<file path="src/rtl/alu_pkg.sv">
// Shared definitions for the execute-stage ALU.
// Holds the alu_ctrl encodings agreed with ALU control decode, the default
// datapath width and the FSM state encoding of ex_alu_unit.
package alu_pkg;

  localparam int XLEN = 32;

  localparam logic [3:0] ALU_ADD  = 4'b0000;
  localparam logic [3:0] ALU_SUB  = 4'b0001;
  localparam logic [3:0] ALU_AND  = 4'b0010;
  localparam logic [3:0] ALU_OR   = 4'b0011;
  localparam logic [3:0] ALU_XOR  = 4'b0100;
  localparam logic [3:0] ALU_SLL  = 4'b0101;
  localparam logic [3:0] ALU_SRL  = 4'b0110;
  localparam logic [3:0] ALU_SRA  = 4'b0111;
  localparam logic [3:0] ALU_SLT  = 4'b1000;
  localparam logic [3:0] ALU_SLTU = 4'b1001;

  typedef enum logic [1:0] {
    ST_IDLE  = 2'd0,
    ST_SHIFT = 2'd1,
    ST_DONE  = 2'd2
  } alu_state_e;

  function automatic logic is_shift(input logic [3:0] ctrl);
    return (ctrl == ALU_SLL) || (ctrl == ALU_SRL) || (ctrl == ALU_SRA);
  endfunction

endpackage

</file>
<file path="src/rtl/alu_shift_step.sv">
// One iteration of the multi-cycle shifter: shifts val_i by amt_i bits
// (amt_i never exceeds SHIFT_STEP) in the direction given by kind_i.
// Ports: val_i operand, amt_i step amount, kind_i alu_ctrl code
// (SLL/SRL/SRA), val_o shifted value. Purely combinational.
module alu_shift_step #(
  parameter  int XLEN       = 32,
  parameter  int SHIFT_STEP = 4,
  localparam int AW         = $clog2(SHIFT_STEP + 1)
) (
  input  logic [XLEN-1:0] val_i,
  input  logic [AW-1:0]   amt_i,
  input  logic [3:0]      kind_i,
  output logic [XLEN-1:0] val_o
);
  import alu_pkg::*;

  always_comb begin
    val_o = val_i;
    case (kind_i)
      ALU_SLL: val_o = val_i << amt_i;
      ALU_SRL: val_o = val_i >> amt_i;
      // The captured operand keeps its sign bit across steps, so an
      // arithmetic shift per step replicates the original sign.
      ALU_SRA: val_o = $signed(val_i) >>> amt_i;
      default: val_o = val_i;
    endcase
  end

endmodule

</file>
<file path="src/rtl/ex_alu_unit.sv">
// Execute-stage ALU. Single-cycle arithmetic/logic ops; shifts iterate
// SHIFT_STEP bits per cycle. Valid/ready on both sides, fully registered
// outputs, synchronous flush.
// Ports: clk, rst_n (async low), flush; in_valid/in_ready/in_ctrl/in_a/
// in_b/in_tag request side; out_valid/out_ready/out_result/out_zero/
// out_illegal/out_tag result side.
module ex_alu_unit #(
  parameter int XLEN       = alu_pkg::XLEN,
  parameter int SHIFT_STEP = 4,
  parameter int TAG_W      = 5
) (
  input  logic             clk,
  input  logic             rst_n,
  input  logic             flush,
  input  logic             in_valid,
  output logic             in_ready,
  input  logic [3:0]       in_ctrl,
  input  logic [XLEN-1:0]  in_a,
  input  logic [XLEN-1:0]  in_b,
  input  logic [TAG_W-1:0] in_tag,
  output logic             out_valid,
  input  logic             out_ready,
  output logic [XLEN-1:0]  out_result,
  output logic             out_zero,
  output logic             out_illegal,
  output logic [TAG_W-1:0] out_tag
);
  import alu_pkg::*;

  localparam int         AW    = $clog2(SHIFT_STEP + 1);
  localparam logic [5:0] STEP6 = 6'(SHIFT_STEP);

  alu_state_e       state_q, state_d;
  // Shift working set; kept apart from the output registers so the outputs
  // only change when a result is actually delivered.
  logic [XLEN-1:0]  sh_q, sh_d;
  logic [4:0]       rem_q, rem_d;
  logic [3:0]       kind_q, kind_d;
  logic [TAG_W-1:0] ptag_q, ptag_d;
  // Output registers
  logic [XLEN-1:0]  res_q, res_d;
  logic             zero_q, zero_d;
  logic             ill_q, ill_d;
  logic [TAG_W-1:0] tag_q, tag_d;

  logic             accept;
  logic [4:0]       in_shamt;
  logic             in_illegal;
  logic [XLEN-1:0]  alu_res;
  logic [AW-1:0]    step_amt;
  logic [4:0]       rem_next;
  logic [XLEN-1:0]  sh_next;

  assign in_ready   = (state_q == ST_IDLE) || ((state_q == ST_DONE) && out_ready);
  assign accept     = in_valid && in_ready && !flush;
  assign in_shamt   = in_b[4:0];
  assign in_illegal = (in_ctrl > ALU_SLTU);

  // Single-cycle result. Illegal codes fall into the ADD default; shifts
  // only land here with a zero shift amount, which passes in_a through.
  always_comb begin
    alu_res = in_a + in_b;
    case (in_ctrl)
      ALU_SUB:  alu_res = in_a - in_b;
      ALU_AND:  alu_res = in_a & in_b;
      ALU_OR:   alu_res = in_a | in_b;
      ALU_XOR:  alu_res = in_a ^ in_b;
      ALU_SLL,
      ALU_SRL,
      ALU_SRA:  alu_res = in_a;
      ALU_SLT:  alu_res = {{(XLEN-1){1'b0}}, ($signed(in_a) < $signed(in_b))};
      ALU_SLTU: alu_res = {{(XLEN-1){1'b0}}, (in_a < in_b)};
      default:  alu_res = in_a + in_b;
    endcase
  end

  // Step this cycle is min(SHIFT_STEP, remaining).
  always_comb begin
    if ({1'b0, rem_q} >= STEP6) step_amt = AW'(SHIFT_STEP);
    else                        step_amt = AW'(rem_q);
    rem_next = rem_q - 5'(step_amt);
  end

  alu_shift_step #(
    .XLEN       (XLEN),
    .SHIFT_STEP (SHIFT_STEP)
  ) u_shift_step (
    .val_i  (sh_q),
    .amt_i  (step_amt),
    .kind_i (kind_q),
    .val_o  (sh_next)
  );

  always_comb begin
    state_d = state_q;
    sh_d    = sh_q;
    rem_d   = rem_q;
    kind_d  = kind_q;
    ptag_d  = ptag_q;
    res_d   = res_q;
    zero_d  = zero_q;
    ill_d   = ill_q;
    tag_d   = tag_q;
    if (flush) begin
      // Kill whatever is pending; data outputs keep their last values.
      state_d = ST_IDLE;
    end else begin
      case (state_q)
        ST_IDLE, ST_DONE: begin
          if (accept) begin
            if (is_shift(in_ctrl) && (in_shamt != 5'd0)) begin
              state_d = ST_SHIFT;
              sh_d    = in_a;
              rem_d   = in_shamt;
              kind_d  = in_ctrl;
              ptag_d  = in_tag;
            end else begin
              state_d = ST_DONE;
              res_d   = alu_res;
              zero_d  = (alu_res == '0);
              ill_d   = in_illegal;
              tag_d   = in_tag;
            end
          end else if ((state_q == ST_DONE) && out_ready) begin
            state_d = ST_IDLE;
          end
        end
        ST_SHIFT: begin
          sh_d  = sh_next;
          rem_d = rem_next;
          if (rem_next == 5'd0) begin
            state_d = ST_DONE;
            res_d   = sh_next;
            zero_d  = (sh_next == '0);
            ill_d   = 1'b0;
            tag_d   = ptag_q;
          end
        end
        default: state_d = ST_IDLE;
      endcase
    end
  end

  always_ff @(posedge clk or negedge rst_n) begin
    if (!rst_n) begin
      state_q <= ST_IDLE;
      sh_q    <= '0;
      rem_q   <= '0;
      kind_q  <= '0;
      ptag_q  <= '0;
      res_q   <= '0;
      zero_q  <= 1'b0;
      ill_q   <= 1'b0;
      tag_q   <= '0;
    end else begin
      state_q <= state_d;
      sh_q    <= sh_d;
      rem_q   <= rem_d;
      kind_q  <= kind_d;
      ptag_q  <= ptag_d;
      res_q   <= res_d;
      zero_q  <= zero_d;
      ill_q   <= ill_d;
      tag_q   <= tag_d;
    end
  end

  assign out_valid   = (state_q == ST_DONE);
  assign out_result  = res_q;
  assign out_zero    = zero_q;
  assign out_illegal = ill_q;
  assign out_tag     = tag_q;

endmodule

</file>
<file path="config.mk">
export PLATFORM = ihp-sg13g2
export DESIGN_NAME = ex_alu_unit
export DESIGN_NICKNAME = d
export VERILOG_FILES = /design/src/rtl/alu_pkg.sv /design/src/rtl/alu_shift_step.sv /design/src/rtl/ex_alu_unit.sv
export SDC_FILE = /design/constraint.sdc
export NUM_CORES = 1
export LEC_CHECK = 0
export BUFFER_PORTS_ARGS = -buffer_cell sg13g2_buf_2
export CELL_PAD_IN_SITES_DETAIL_PLACEMENT = 1
export CELL_PAD_IN_SITES_GLOBAL_PLACEMENT = 1
export CORE_UTILIZATION = 35
export DETAILED_ROUTE_END_ITERATION = 10
export GPL_TIMING_DRIVEN = 0
export PLACE_DENSITY_LB_ADDON = 0.25
export SLEW_MARGIN = 5
export SYNTH_ARGS = -nofsm -noshare
export SYNTH_HDL_FRONTEND = slang
export SYNTH_SLANG_ARGS = --single-unit
</file>
<file path="constraint.sdc">
create_clock -name clk -period 4 [get_ports clk]
set_clock_uncertainty 0.1 [all_clocks]
set_input_delay 0.8 -clock clk [delete_from_list [all_inputs] [get_ports clk]]
set_output_delay 0.8 -clock clk [all_outputs]
set_load 0.1 [all_outputs]
</file>
# After elaboration in Yosys (flattened, before gate mapping)
# Cells that the tools add are included.
# Widths: inputs -> output; s select.
# op_classes
n_addsub	3
n_mul	0
n_div	0
order_cmp	4
eq_ne	20
n_shift	3
muxes	31
bitwise_logic	4
reduce_logical	20
# ops
op	count
$pmux 32 s7	1
$mux 32	5
$pmux 32 s2	2
$pmux 32 s3	1
$logic_not 32->1	2
$lt 32x32->1	2
$add 32x32->32	1
$and 32x32->32	1
$or 32x32->32	1
$shl 32x3->32	1
$shr 32x3->32	1
$sshr 32x3->32	1
$sub 32x32->32	1
$xor 32x32->32	1
$eq 4x3->1 const B	7
$mux 5	5
$pmux 5 s2	2
$mux 2	5
$eq 4x2->1 const B	2
$eq 4x4->1 const B	2
$ne 2x2->1 const B	4
$reduce_and 4->1	2
$mux 1	6
$ge 5x3->1 const B	1
22 further kinds	28
# totals
ff_bits	87
latch_bits	0
ram_bits	0
mem_bits_ro	0
input_bits	78
elab_cells	94
n_memories	0

# Logic depth before layout (Yosys ltp)
# Gate-level depths: netlist of run 1.
# logic_depth
ltp_word	8
depth_mapped	22
ltp_nobuf	16

# Modules after synthesis
# A second synthesis of run 1 with hierarchy kept.
# unflattened
hier_cells	1829
area_unflattened_um2	23015.6
# by_module_without_submodules
mod	instances	cells_each	area_each_um2	seq_area_each_um2
ex_alu_unit	1	1516	18145.8	4262.0
alu_shift_step	1	313	4869.8	0.0

# Worst setup path after synthesis of run 1
# No wires, ideal clock.
# synth_path
path_type	input to register
from	input port out_ready
to	register zero_q, in the netlist out_zero
arrival_ps	3298
required_time_ps	3773
path_slack_ps	475
path_stages	17
n_path_buf	1
path_cell_list	nor2b_1 > nor2_1 > and3_1 > a22oi_1 > or2_1 > buf_1 > inv_1 > nand2_1 > nor2_1 > nand4_1 > or4_1 > or4_1 > or4_1 > nor3_1 > nand4_1 > or4_1 > o21ai_1
# synth_between
elab_chain_cells	6
# synth_rtl
item	line_no	rtl
start: declaration	ex_alu_unit.sv:22	input logic out_ready,
$logic_and 1x1->1	ex_alu_unit.sv:54	assign in_ready = (state_q == ST_IDLE) || ((state_q == ST_DONE) && out_ready);
$logic_or 1x1->1	ex_alu_unit.sv:54	
named net in_ready	ex_alu_unit.sv:16	output logic in_ready,
$logic_and 1x1->1 (2 in series)	ex_alu_unit.sv:55	assign accept = in_valid && in_ready && !flush;
$ne 2x2->1 (no line)	-	
$reduce_and 5->1 (no line)	-	
end signal: assignment	ex_alu_unit.sv:162	zero_q <= zero_d;
end: declaration	ex_alu_unit.sv:42	logic zero_q, zero_d;
# The timed path passes the listed nets, and every way through them passes these cells.
# A chain may end at the register's enable or synchronous reset.

# Worst setup path in the final report of run 1
# layout_path
from	input port in_b[1]
to	register zero_q, in the netlist out_zero
# layout_between
elab_chain_cells	6
# layout_rtl
item	line_no	rtl
start: declaration	ex_alu_unit.sv:19	input logic [XLEN-1:0] in_b,
$add 32x32->32, or another cell as far along	ex_alu_unit.sv:73	default: alu_res = in_a + in_b;
$pmux 32 s7	ex_alu_unit.sv:63	case (in_ctrl)
$logic_not 32->1	ex_alu_unit.sv:120	zero_d = (alu_res == '0);
$mux 1	ex_alu_unit.sv:111	if (is_shift(in_ctrl) && (in_shamt != 5'd0)) begin
$mux 1	ex_alu_unit.sv:110	if (accept) begin
$pmux 1 s2	ex_alu_unit.sv:108	case (state_q)
# Parallel ways exist; a longest one is shown, timed or not. The select of a mux whose other input is x is not followed.

==> summary by stage, run 1 <==
Routing
Dividing the detail-routed via count by the number of cells gives 7.07. For this block, the routed nets add up to 82700 µm of wire. The number of detailed-route iterations in the first pass is 5. Detailed routing inserted a total of 15.5k vias. The number of routed nets with antenna violations is 0.

After detailed routing, the number of remaining DRC violations is 0. After detailed routing, the average wire length per cell comes to 37.8 µm. The count of routing violations after the opening detailed-route iteration is 1065.

Run status
The flow ran to the end, but the final reports show violations. The checks that failed: fanout limit.

Setup path
The destination of the worst register-to-register timing path is out_zero$_DFFE_PN0P_. STA classifies the critical path startpoint as an input pin. In this run the worst setup path terminates at out_zero$_DFFE_PN0P_. STA puts the critical path data required time at 4.07 ns.

For this run, the slowest stage of the critical path takes 0.27 ns. The startpoint of the worst-slack reg-to-reg timing path is rem_q[3]$_DFFE_PN0P_. In this run the register-to-register setup slack is 0.27 ns.

The signal arrival time at the worst endpoint is 3.89 ns. The number of cells on the worst reg-to-reg path is 20. Tracing the worst setup path back leads to its startpoint at in_b[1]. The slowest cell on the critical path is or4_1. In this run the worst path has a maximum fanout of 8.

The critical path goes through buf_16 -> buf_1 -> nand2b_2 -> a221oi_1 -> o21ai_1 -> buf_4 -> a21o_1 -> buf_8 -> buf_2 -> a221oi_1 -> buf_1 -> o21ai_1 -> nand3_1 -> buf_4 -> a221oi_1 -> buf_2 -> nor4_1 -> nor3_2 -> buf_2 -> o21ai_1 -> xor2_1 -> o21ai_1 -> or4_1 -> o21ai_1. The cell repeated most along the worst path is o21ai_1. The worst setup path is captured at a flip-flop. The startpoint-to-endpoint class of the critical path is in2reg.

Timing
The portion of the clock cycle consumed by the worst path in the final layout is 0.956. Based on the critical path, the design can be clocked at up to 262 MHz. At the pin with the least slew margin, the transition time is 0.462 ns. After layout, the worst setup slack is 0.177 ns. The final-report hold violation count is 0. Hold timing on the final database bottoms out at a slack of 0.176 ns. The shortest clock period the worst path allows after layout is 3.82 ns. The headroom to the max-slew limit is 0.816. Setup violations remaining at the end of the flow were counted as 0.

The max-slew violation count is 0. The max-fanout violation count is 1.

Global routing
The initial antenna violation count is 0. The number of global-route vias before repair is 15.6k. Entering global routing, the biggest net connects 17 pins. Across every metal layer, demand over resource in global routing totals 0.127. The global-route wire length before repair is 121000 µm. The total overflow left after global routing is 0.

Yosys
The share of Yosys cell area claimed by the top area cell type is 0.190. In the post-synthesis netlist, the cell with the most instances is o21ai_1. The distinct cell type count after synthesis is 42. The synthesized area per cell is 11.6 µm². The commonest cells after synthesis are o21ai_1 (325), nand2_1 (195), buf_1 (185), nor2_1 (166), a21oi_1 (157). The total of flip-flops plus latches after synthesis is 87. The post-synthesis net count is 2010.

In the post-synthesis netlist, the biggest area contributors are dfrbpq_1 (19%), o21ai_1 (13%), a21oi_1 (6.3%). After technology mapping, the gate count stands at 1932. The most used flip-flop cell after synthesis is dfrbpq_1. The warning count from the yosys run is 1.

The largest area contributor in the synthesized netlist is dfrbpq_1. The share of the Yosys chip area taken by registers is 0.190. The summed instance area of the synthesized netlist is 22500 µm².

Clock network
The buffer depth of the longest clock path is 2. The clock latency on the worst-skew pair is 0.30 ns. The H-tree generated during clock tree synthesis spans 4 levels.

The number of clock sinks is 87. The cell sitting at the root of the clock tree is a buf_8. The clock buffer count from CTS is 17. Clock-pin slew was measured on the worst setup and hold paths at 0.03 ns. The clock tree from TritonCTS is built.

Placed design
Summed over all nets, the half-perimeter wirelength after detailed placement is 69500 µm. The number of port buffers is 60. The worst-case setup slack after placement is -0.224 ns. The placer congestion estimate is 0.552. After detailed placement, the total cell area comes to 24200 µm².

Power
The net switching power is 2410 µW. For this design the static power due to leakage is 2.28 µW. The sequential share of power is 0.291. The internal power of the cells totals 3050 µW.

IR analysis of the VDD net gives a maximum drop of 5570 µV. The share of power burned in combinational logic is 0.541. The sum of internal, switching and leakage power is 5460 µW. The net switching share of the total power is 0.441. In this run the power density over the cells is 218 nW/µm². The share of total power dissipated in the clock network is 0.168.

Run
The max-cap check violation count is 0.

Cells and area
The number of nets in the finished design is 2258. The proportion of layout cells with a drive suffix above 1 is 0.0928. The antenna diode count is 0.

The layout has 4907 filler cells. Summing all non-filler instances in the final layout gives an area of 25100 µm². The flip-flop and latch area is 4260 µm². The footprint of the multi-input gates is 14800 µm². The area growth from synthesis to layout is 11.7%.

Floorplan
In this run the vertical extent of the chip is 288 µm. The total number of tap cells is 0. The top-level port count is 119.

The floorplan step defined a die boundary enclosing 83200 µm². The area of the core is 63100 µm². The chip width is 288 µm.

For this configuration, the core starts out at a cell density of 0.356. The number of cell rows is 66.

Hold path
The number of cells traversed by the worst hold path is 1. In this run the worst hold path is classified as reg2reg.
==> sequential cells by signal (all words and copies together) (netlist names) <==
signal / count
out_illegal: 1
out_zero: 1
out_result: 32
rem_q: 5
sh_q: 32
ptag_q: 5
kind_q: 4
state_q: 2
out_tag: 5
==> cell usage in the layout, fill, tap and decap left out, types with 2 or more instances in the layout <==
cell      synthesis  routed
nand3b_1         14      14
buf_1           185     347
inv_1            70      79
nor2_1          166     166
or4_1             8       8
dfrbpq_1         87      87
mux4_1            6       6
buf_8            26      27
nor3_1           44      41
nor2b_2           4       4
buf_16           10      26
and2_1           56      56
nor4_1           13      12
and4_1            7       7
nand2b_2          2       2
o21ai_1         325     325
nor3_2            2       5
xnor2_1          34      34
nand3_1          46      46
nand2b_1         36      36
or4_2             2       2
buf_4            24      25
nor2b_1          51      51
mux2_1           49      49
nand2_1         195     195
xor2_1           17      17
or3_1             8       8
and3_1           10      10
inv_2             4       4
a221oi_1         57      57
a21o_1           33      33
a21oi_2           5       5
or2_1            24      24
a21oi_1         157     157
buf_2            27      93
nand2_2           5       5
a22oi_1         102     102
nand4_1          17      17
==> cells by family after synthesis <==
group                  after synthesis  synth area share
XOR/XNOR                            51            0.0329
AND/OR/NAND/NOR                    714             0.274
AO/OA/AOI/OAI                      679             0.302
multiplexers                        55            0.0497
buffers and inverters              346             0.152
flip-flops                          87             0.190
==> worst min path at each step <==
stage	from	end	slack (ns)
floorplan	kind_q[3]$_DFFE_PN0P_	kind_q[3]$_DFFE_PN0P_	0.15
global placement	kind_q[3]$_DFFE_PN0P_	kind_q[3]$_DFFE_PN0P_	0.16
detailed placement	kind_q[3]$_DFFE_PN0P_	kind_q[3]$_DFFE_PN0P_	0.17
CTS	kind_q[3]$_DFFE_PN0P_	kind_q[3]$_DFFE_PN0P_	0.18
global route	kind_q[3]$_DFFE_PN0P_	kind_q[3]$_DFFE_PN0P_	0.19
finish	kind_q[3]$_DFFE_PN0P_	kind_q[3]$_DFFE_PN0P_	0.18
==> power by group through the flow <==
stage,logic (µW),clock network [µW],registers [µW]
2_1_floorplan,1600,0,1950
3_3_place_gp,2710,0,1600
3_5_place_dp,2850,0,1600
4_1_cts,2870,928,1590
5_1_grt,3150,961,1610
6_report,2950,919,1590
==> final cells by class <==
class / count / area share
Sequential cell: 87 / 0.170
Clock buffer: 17 / 0.0298
Clock inverter: 9 / 0.00195
Multi-Input combinational cell: 1499 / 0.591
Buffer: 272 / 0.120
Timing Repair Buffer: 229 / 0.0713
Inverter: 74 / 0.0163
==> worst max-delay path: cells and delay by family <==
family          cells  cell delay (ns)
xor+xnor            1             0.15
compound gates      9             1.22
simple gates        5             0.75
buf+inv             9             0.96
==> stage by stage <==
step           std cells   util  TNS, ns
2_1_floorplan       1932      -        0
3_3_place_gp        1992  0.365        0
3_5_place_dp        2150  0.383   -0.379
4_1_cts             2176  0.396        0
5_1_grt             2187  0.398  -0.0127
6_report            2187  0.398        0
==> timing repair <==
item / in CTS / in global routing
hold buffers: 0 / 0
resized for setup: 0 / 6
endpoints found under the setup margin: 0 / 3
setup buffers: 0 / 11
==> metal layers <==
metal	wire length, µm	global-route usage
Metal2	38600	0.299
Metal3	37400	0.205
Metal4	6420	0.0155
Metal5	240	0.000532
No activity file was read; power rests on OpenSTA's default activity.
==> run 2: changes to the inputs <==
--- a/config.mk
+++ b/config.mk
@@ -9,9 +9,10 @@
 export CELL_PAD_IN_SITES_DETAIL_PLACEMENT = 1
 export CELL_PAD_IN_SITES_GLOBAL_PLACEMENT = 1
 export CORE_UTILIZATION = 35
+export CTS_BUF_LIST = sg13g2_buf_16
 export DETAILED_ROUTE_END_ITERATION = 10
 export GPL_TIMING_DRIVEN = 0
-export PLACE_DENSITY_LB_ADDON = 0.25
+export PLACE_DENSITY_LB_ADDON = 0.1
 export SLEW_MARGIN = 5
 export SYNTH_ARGS = -nofsm -noshare
 export SYNTH_HDL_FRONTEND = slang
==> summary by stage, run 2 (synthesis results as in run 1) <==
Run status
The flow ran to the end, but the final reports show violations. The checks that failed: fanout limit.

Placed design
The number of port buffers is 60 (unchanged). The instance area at placement is 24200 µm² (unchanged). The total placed cells including tap cells was 2150 (unchanged). The final HPWL from detailed placement was 70300 µm (+1.2%).

The placer congestion estimate is 0.527 (-4.5%).

Routing
The final wirelength is 84100 µm (+1.7%). The number of detailed-route iterations in the first pass is 5 (unchanged). The total via count after detailed routing is 15.4k (-0.61%). The post-detailed-route DRC marker count is 0 (unchanged). The count of routing violations after the opening detailed-route iteration was 1148 (+7.8%). The number of routed nets with antenna violations is 0 (unchanged).

The final routed wire length divided by cell count came to 38.3 µm (+1.4%). The detail-routed via count per cell is 7.00 (-0.93%).

Floorplan
The y dimension of the die is 288 µm (unchanged). The chip width was 288 µm (unchanged). The area of the core is 63100 µm² (unchanged). The initial core utilization is 0.356 (unchanged). The die area is 83200 µm² (unchanged). The number of cell rows is 66 (unchanged). The top-level port count is 119 (unchanged).

The total number of tap cells is 0 (unchanged).

Power
The highest ir drop seen on vdd is 2770 µV (-50%). The leakage power of the design was 2.28 µW (+0.36%). The power per cell area is 217 nW/µm² (-0.21%).

Clock network
The register clock-pin slew on the reported worst setup and hold paths came to 0.03 ns (about the same). The number of H-tree levels is 4 (unchanged). The clock buffer count from CTS is 17 (unchanged). The count of hold-fix buffers inserted at cts came to 0 (unchanged). The number of clock sinks is 87 (unchanged). The root cell of the clock tree is buf_16. TritonCTS built the clock tree. The clock latency on the worst-skew pair is 0.22 ns (-0.08 ns).

The buffer depth of the longest clock path is 2 (unchanged).

Cells and area
The final core area utilization is 0.399 (+0.00121). The footprint of the multi-input gates is 14800 µm² (about the same). Leaving out fill and tap cells, the most frequent cells in the layout are buf_1 (351), o21ai_1 (325), nand2_1 (193), nor2_1 (165), a21oi_1 (156). The most common cell after layout, fill and taps aside is buf_1. The antenna diode count is 0 (unchanged).

The filler cell count in the final layout is 4878 (-0.59%). The summed area of non-filler cells in the final layout came to 25200 µm² (+0.30%). From synthesis to final layout, the design area changed by 12.0%. The number of nets in the finished design is 2265 (+0.31%). The proportion of layout cells with a drive suffix above 1 is 0.0948 (+0.00198). The count of placed standard cells in the final layout, fillers left out is 2194 (+0.32%).

The flip-flop and latch area is 4260 µm² (unchanged).

Setup path
The signal arrival time at the worst endpoint was 3.94 ns (+0.05 ns). The critical path data required time was 4.00 ns (-0.07 ns). The most critical setup path has its startpoint at in_b[8]. STA classifies the critical path endpoint as a flip-flop. The startpoint of the worst-slack reg-to-reg timing path is rem_q[3]$_DFFE_PN0P_. The maximum fanout encountered on the critical timing path is 8 (unchanged). The startpoint-to-endpoint class of the critical path is in2reg. The worst setup path is launched from an input pin.

Run
The max-cap check violation count is 0 (unchanged).

Hold path
The beginning of the worst hold path is kind_q[2]$_DFFE_PN0P_. The tightest min-delay check is of the reg2reg type.

Timing
The headroom to the max-slew limit is 0.812 (-0.00340). The final-layout setup total negative slack is 0 ns (unchanged). The portion of the clock cycle consumed by the worst path in the final layout came to 0.985 (+0.0291). The max-slew violation count came to 0 (unchanged). The shortest clock period the worst path allows after layout is 3.94 ns (+0.116 ns). Setup repair after global routing could not meet its margin everywhere. The final-report hold violation count is 0 (unchanged). The final-report setup violation count is 0 (unchanged).

The max-fanout violation count is 1 (unchanged). The transition time of the tightest slew-check pin is 0.471 ns (+0.00853 ns). The maximum achievable frequency was 254 MHz (-3.0%).

Global routing
The global router's overall resource usage is 0.128 (+0.000939). The number of global-route vias before repair came to 15.5k (-0.60%). The initial antenna violation count is 0 (unchanged).

The overflow left after global routing is 0 (unchanged). The global-route wire length before repair is 121000 µm (about the same). The maximum number of pins on one net before global-route repair came to 17 (unchanged).
[run 2: through the flow]
step | total power [µW] | hold slack, ns | setup WS (ns)
finish | 5470 | 0.180 | 0.0607
global placement | 4340 | 0.168 | -0.00326
detailed placement | 4470 | 0.173 | -0.286
CTS | 5410 | 0.183 | 0.0464
floorplan | 3540 | 0.155 | 0.475
global route | 5730 | 0.196 | -0.0237
[run 2: per-layer routing]
layer / track usage / vias to the layer above / wire length (µm)
Metal1: - / 7318 / -
Metal2: 0.305 / 7508 / 40700
Metal3: 0.207 / 524 / 38300
Metal4: 0.0107 / 10 / 4980
Metal5: 0.000286 / - / 123
[run 2: where the power goes]
part / internal, µW / switching, µW
clock: 619 / 298
combinational: 929 / 2030
sequential: 1520 / 65.2
[run 2: critical path, stage by stage]
cell and delay (ns):
buf_4 0.09, buf_8 0.08, buf_1 0.17, o21ai_1 0.12, a221oi_1 0.25, and4_1 0.25, buf_8 0.09, a221oi_1 0.11
or3_1 0.19, and2_2 0.10, buf_8 0.08, a221oi_1 0.26, nor4_1 0.13, nor3_2 0.20, a21o_1 0.16, o21ai_1 0.08
a221oi_1 0.14, o21ai_1 0.19, a221oi_1 0.31, a21o_1 0.14
[run 2: cell type report]
type	instances	area share
clock inverter	9	0.00195
inverter	74	0.0163
multi-input combinational	1499	0.589
timing repair buffer	236	0.0733
buffer	272	0.119
clock buffer	17	0.0306
sequential	87	0.169
[run 2: worst paths after layout]
check                                        endpoint  slack [ns]  cells past startpoint
max                         out_result[0]$_DFFE_PN0P_        0.06                     20
min                             kind_q[2]$_DFFE_PN0P_        0.18                      1
max in group asynchronous  out_result[25]$_DFFE_PN0P_        2.12                      5
min in group asynchronous  out_result[23]$_DFFE_PN0P_        0.91                      2
max reg2reg                      out_zero$_DFFE_PN0P_        0.22                     20
min reg2reg                     kind_q[2]$_DFFE_PN0P_        0.18                      1
[run 2: what timing repair did]
item / CTS / global route
setup endpoints to repair: 2 / 2
pin swaps: 3 / 15
setup buffers: 4 / 14
gates resized for setup: 2 / 10
==> run 3: changes to the inputs <==
==> constraint.sdc (replaced) <==
create_clock -name clk -period 4.25 [get_ports clk]
set_clock_uncertainty 0.1 [all_clocks]
set_input_delay 0.85 -clock clk [delete_from_list [all_inputs] [get_ports clk]]
set_output_delay 0.85 -clock clk [all_outputs]
set_load 0.1 [all_outputs]
==> summary by stage, run 3 (synthesis results as in run 1) <==
Clock network
The root cell of the clock tree is buf_16. The number of clock sinks came to 87 (unchanged). The buffer depth of the longest clock path is 2 (unchanged). The number of H-tree levels was 4 (unchanged). The clock latency on the worst-skew pair was 0.22 ns (about the same). The clock tree from TritonCTS is built.

The register clock-pin slew on the reported worst setup and hold paths was 0.03 ns (about the same). The clock buffer count from CTS is 17 (unchanged).

Routing
The final wirelength is 83900 µm (-0.23%). The total via count after detailed routing is 15.3k (-0.18%). The final routed wire length divided by cell count is 38.5 µm (+0.41%). The count of routing violations after the opening detailed-route iteration is 1111 (-3.2%).

The post-detailed-route DRC marker count is 0 (unchanged). The detail-routed via count per cell is 7.03 (+0.47%). The number of routed nets with antenna violations is 0 (unchanged). The number of detailed-route iterations in the first pass was 4 (-1).

Cells and area
The layout overhead on the synthesized area is 11.3%. The antenna diode count is 0 (unchanged). The filler cell count in the final layout is 4877 (-0.021%). The proportion of layout cells with a drive suffix above 1 came to 0.0894 (-0.00535).

The flip-flop and latch area is 4260 µm² (unchanged). Leaving out fill and tap cells, the most frequent cells in the layout are buf_1 (344), o21ai_1 (325), nand2_1 (195), nor2_1 (166), a21oi_1 (157). The count of placed standard cells in the final layout, fillers left out came to 2180 (-0.64%). The library cell used most frequently in the layout, excluding fill and tap cells, is buf_1. The footprint of the multi-input gates is 14800 µm² (-0.21%).

The number of nets in the finished design came to 2251 (-0.62%). The summed area of non-filler cells in the final layout was 25000 µm² (-0.60%).

Floorplan
The top-level port count came to 119 (unchanged). The die area is 83200 µm² (unchanged). The area of the core is 63100 µm² (unchanged).

The total number of tap cells came to 0 (unchanged). The chip width is 288 µm (unchanged). The number of cell rows is 66 (unchanged). The initial core utilization is 0.356 (unchanged). The y dimension of the die is 288 µm (unchanged).

Timing
The transition time of the tightest slew-check pin is 0.532 ns (+0.0610 ns). Setup repair after global routing left no endpoint under its margin. The maximum achievable frequency is 248 MHz. The max-fanout violation count is 1 (unchanged). The shortest clock period the worst path allows after layout is 4.03 ns. The portion of the clock cycle consumed by the worst path in the final layout is 0.947. The final-layout setup total negative slack is 0 ns (unchanged). The final-report setup violation count is 0 (unchanged). The headroom to the max-slew limit is 0.788 (-0.0243). The final-report hold violation count is 0 (unchanged).

The max-slew violation count is 0 (unchanged).

Setup path
The startpoint-to-endpoint class of the critical path is in2reg. The cell repeated most along the worst path is a221oi_1. The minimum setup slack among reg-to-reg paths is 0.48 ns (+0.26 ns). The maximum fanout encountered on the critical timing path is 8 (unchanged). The critical path data required time came to 4.25 ns (+0.25 ns). The slowest stage of the critical path belongs to the cell a221oi_1. The signal arrival time at the worst endpoint was 4.03 ns (+0.09 ns). The startpoint type of the worst setup path is an input pin. The critical path endpoint category is a flip-flop. The peak per-stage delay on the critical path is 0.29 ns (-0.02 ns). The top cell family by delay on the critical path is compound AO/OA/AOI/OAI gates.

The worst path buffer plus inverter count was 5 (unchanged). The signal on the critical path passes through buf_16 -> buf_1 -> nor2b_1 -> a221oi_1 -> o21ai_1 -> buf_4 -> a21o_1 -> buf_8 -> buf_2 -> a221oi_1 -> o21ai_1 -> nand3_1 -> a221oi_1 -> nor4_1 -> nor3_2 -> a21o_1 -> o21ai_1 -> a221oi_1 -> o21ai_1 -> a221oi_1 -> a21o_1.

Power
The leakage power of the design came to 2.29 µW (+0.38%). The sum of internal, switching and leakage power is 5140 µW (-6.1%). The highest ir drop seen on vdd is 2610 µV (-5.8%). The power per cell area was 205 nW/µm² (-5.5%).

Run status
The flow ran to the end, but the final reports show violations. The final reports fail on fanout limit.

Placed design
The total placed cells including tap cells came to 2150 (unchanged). The number of port buffers came to 60 (unchanged). The final HPWL from detailed placement is 70300 µm (unchanged). The placer congestion estimate was 0.527 (unchanged).

The instance area at placement is 24200 µm² (unchanged).

Global routing
The number of global-route vias before repair is 15.5k (-0.097%). The initial antenna violation count is 0 (unchanged). The global-route wire length before repair is 121000 µm (about the same). The overflow left after global routing is 0 (unchanged). The global router's overall resource usage is 0.128 (about the same). The maximum number of pins on one net before global-route repair is 17 (unchanged).

Run
The max-cap check violation count is 0 (unchanged).

Hold path
The worst min-delay path class is reg2reg.
run 3: changes by cell type in the layout (fill, tap and decap cells not counted), moves of 2 or more:
cell	change
buf_1	-7
buf_2	-6
nand2_1	+2
nand2_2	-2
nor3_1	+2
nor3_2	-2
run 3: worst paths after layout:
| check | cells after the start | end | startpoint |
|---|---|---|---|
| max | 21 | out_result[0]$_DFFE_PN0P_ | in_b[1] |
| min | 1 | kind_q[2]$_DFFE_PN0P_ | kind_q[2]$_DFFE_PN0P_ |
| max reg2reg | 20 | out_zero$_DFFE_PN0P_ | rem_q[3]$_DFFE_PN0P_ |
| min reg2reg | 1 | kind_q[2]$_DFFE_PN0P_ | kind_q[2]$_DFFE_PN0P_ |
| max in group asynchronous | 5 | out_result[25]$_DFFE_PN0P_ | rst_n |
| min in group asynchronous | 2 | out_result[23]$_DFFE_PN0P_ | rst_n |
run 3: through the flow:
step	utilization	hold WS [ns]	setup WS (ns)
after global placement	0.365	0.168	0.197
after detailed placement	0.383	0.173	-0.0860
after global routing	0.397	0.196	0.00377
after CTS	0.396	0.183	0.135
after floorplan	-	0.155	0.675
final	0.397	0.180	0.225
run 3: final cells by class:
| cell class | count | area share |
|---|---|---|
| plain buffers | 272 | 0.120 |
| clock buffers | 17 | 0.0308 |
| clock inverters | 9 | 0.00196 |
| inverters | 74 | 0.0164 |
| multi-input cells | 1499 | 0.592 |
| flip-flops and latches | 87 | 0.170 |
| repair buffers | 222 | 0.0689 |
run 3: timing repair:
action,4_1_cts,5_1_grt
hold buffers,0,0
setup buffers,0,4
setup endpoints to repair,0,2
resized for setup,0,1
run 3: per-layer routing:
| metal | track usage | wire length (µm) | share of wire |
|---|---|---|---|
| Metal2 | 0.305 | 40300 | 0.48 |
| Metal3 | 0.207 | 38100 | 0.45 |
| Metal4 | 0.0107 | 5280 | 0.063 |
| Metal5 | 0.000286 | 243 | 0.0029 |
run 3: worst register-to-register path, stage by stage, from the launching register on:
cell	delay (ns)
dfrbpq_1	0.19
or2_1	0.11
buf_1	0.10
nor2_1	0.06
buf_1	0.14
and2_1	0.12
buf_1	0.11
buf_1	0.16
buf_1	0.23
buf_2	0.17
buf_1	0.21
buf_1	0.18
buf_1	0.31
mux4_1	0.31
a221oi_1	0.22
nor2b_1	0.33
nand4_1	0.19
nor3_1	0.13
and4_2	0.18
a21oi_1	0.05
o21ai_1	0.05
run 3: report_power, final:
part / internal, µW / switching [µW]
sequential: 1430 / 62.2
clock: 583 / 279
combinational: 868 / 1910
total: 2880 / 2250
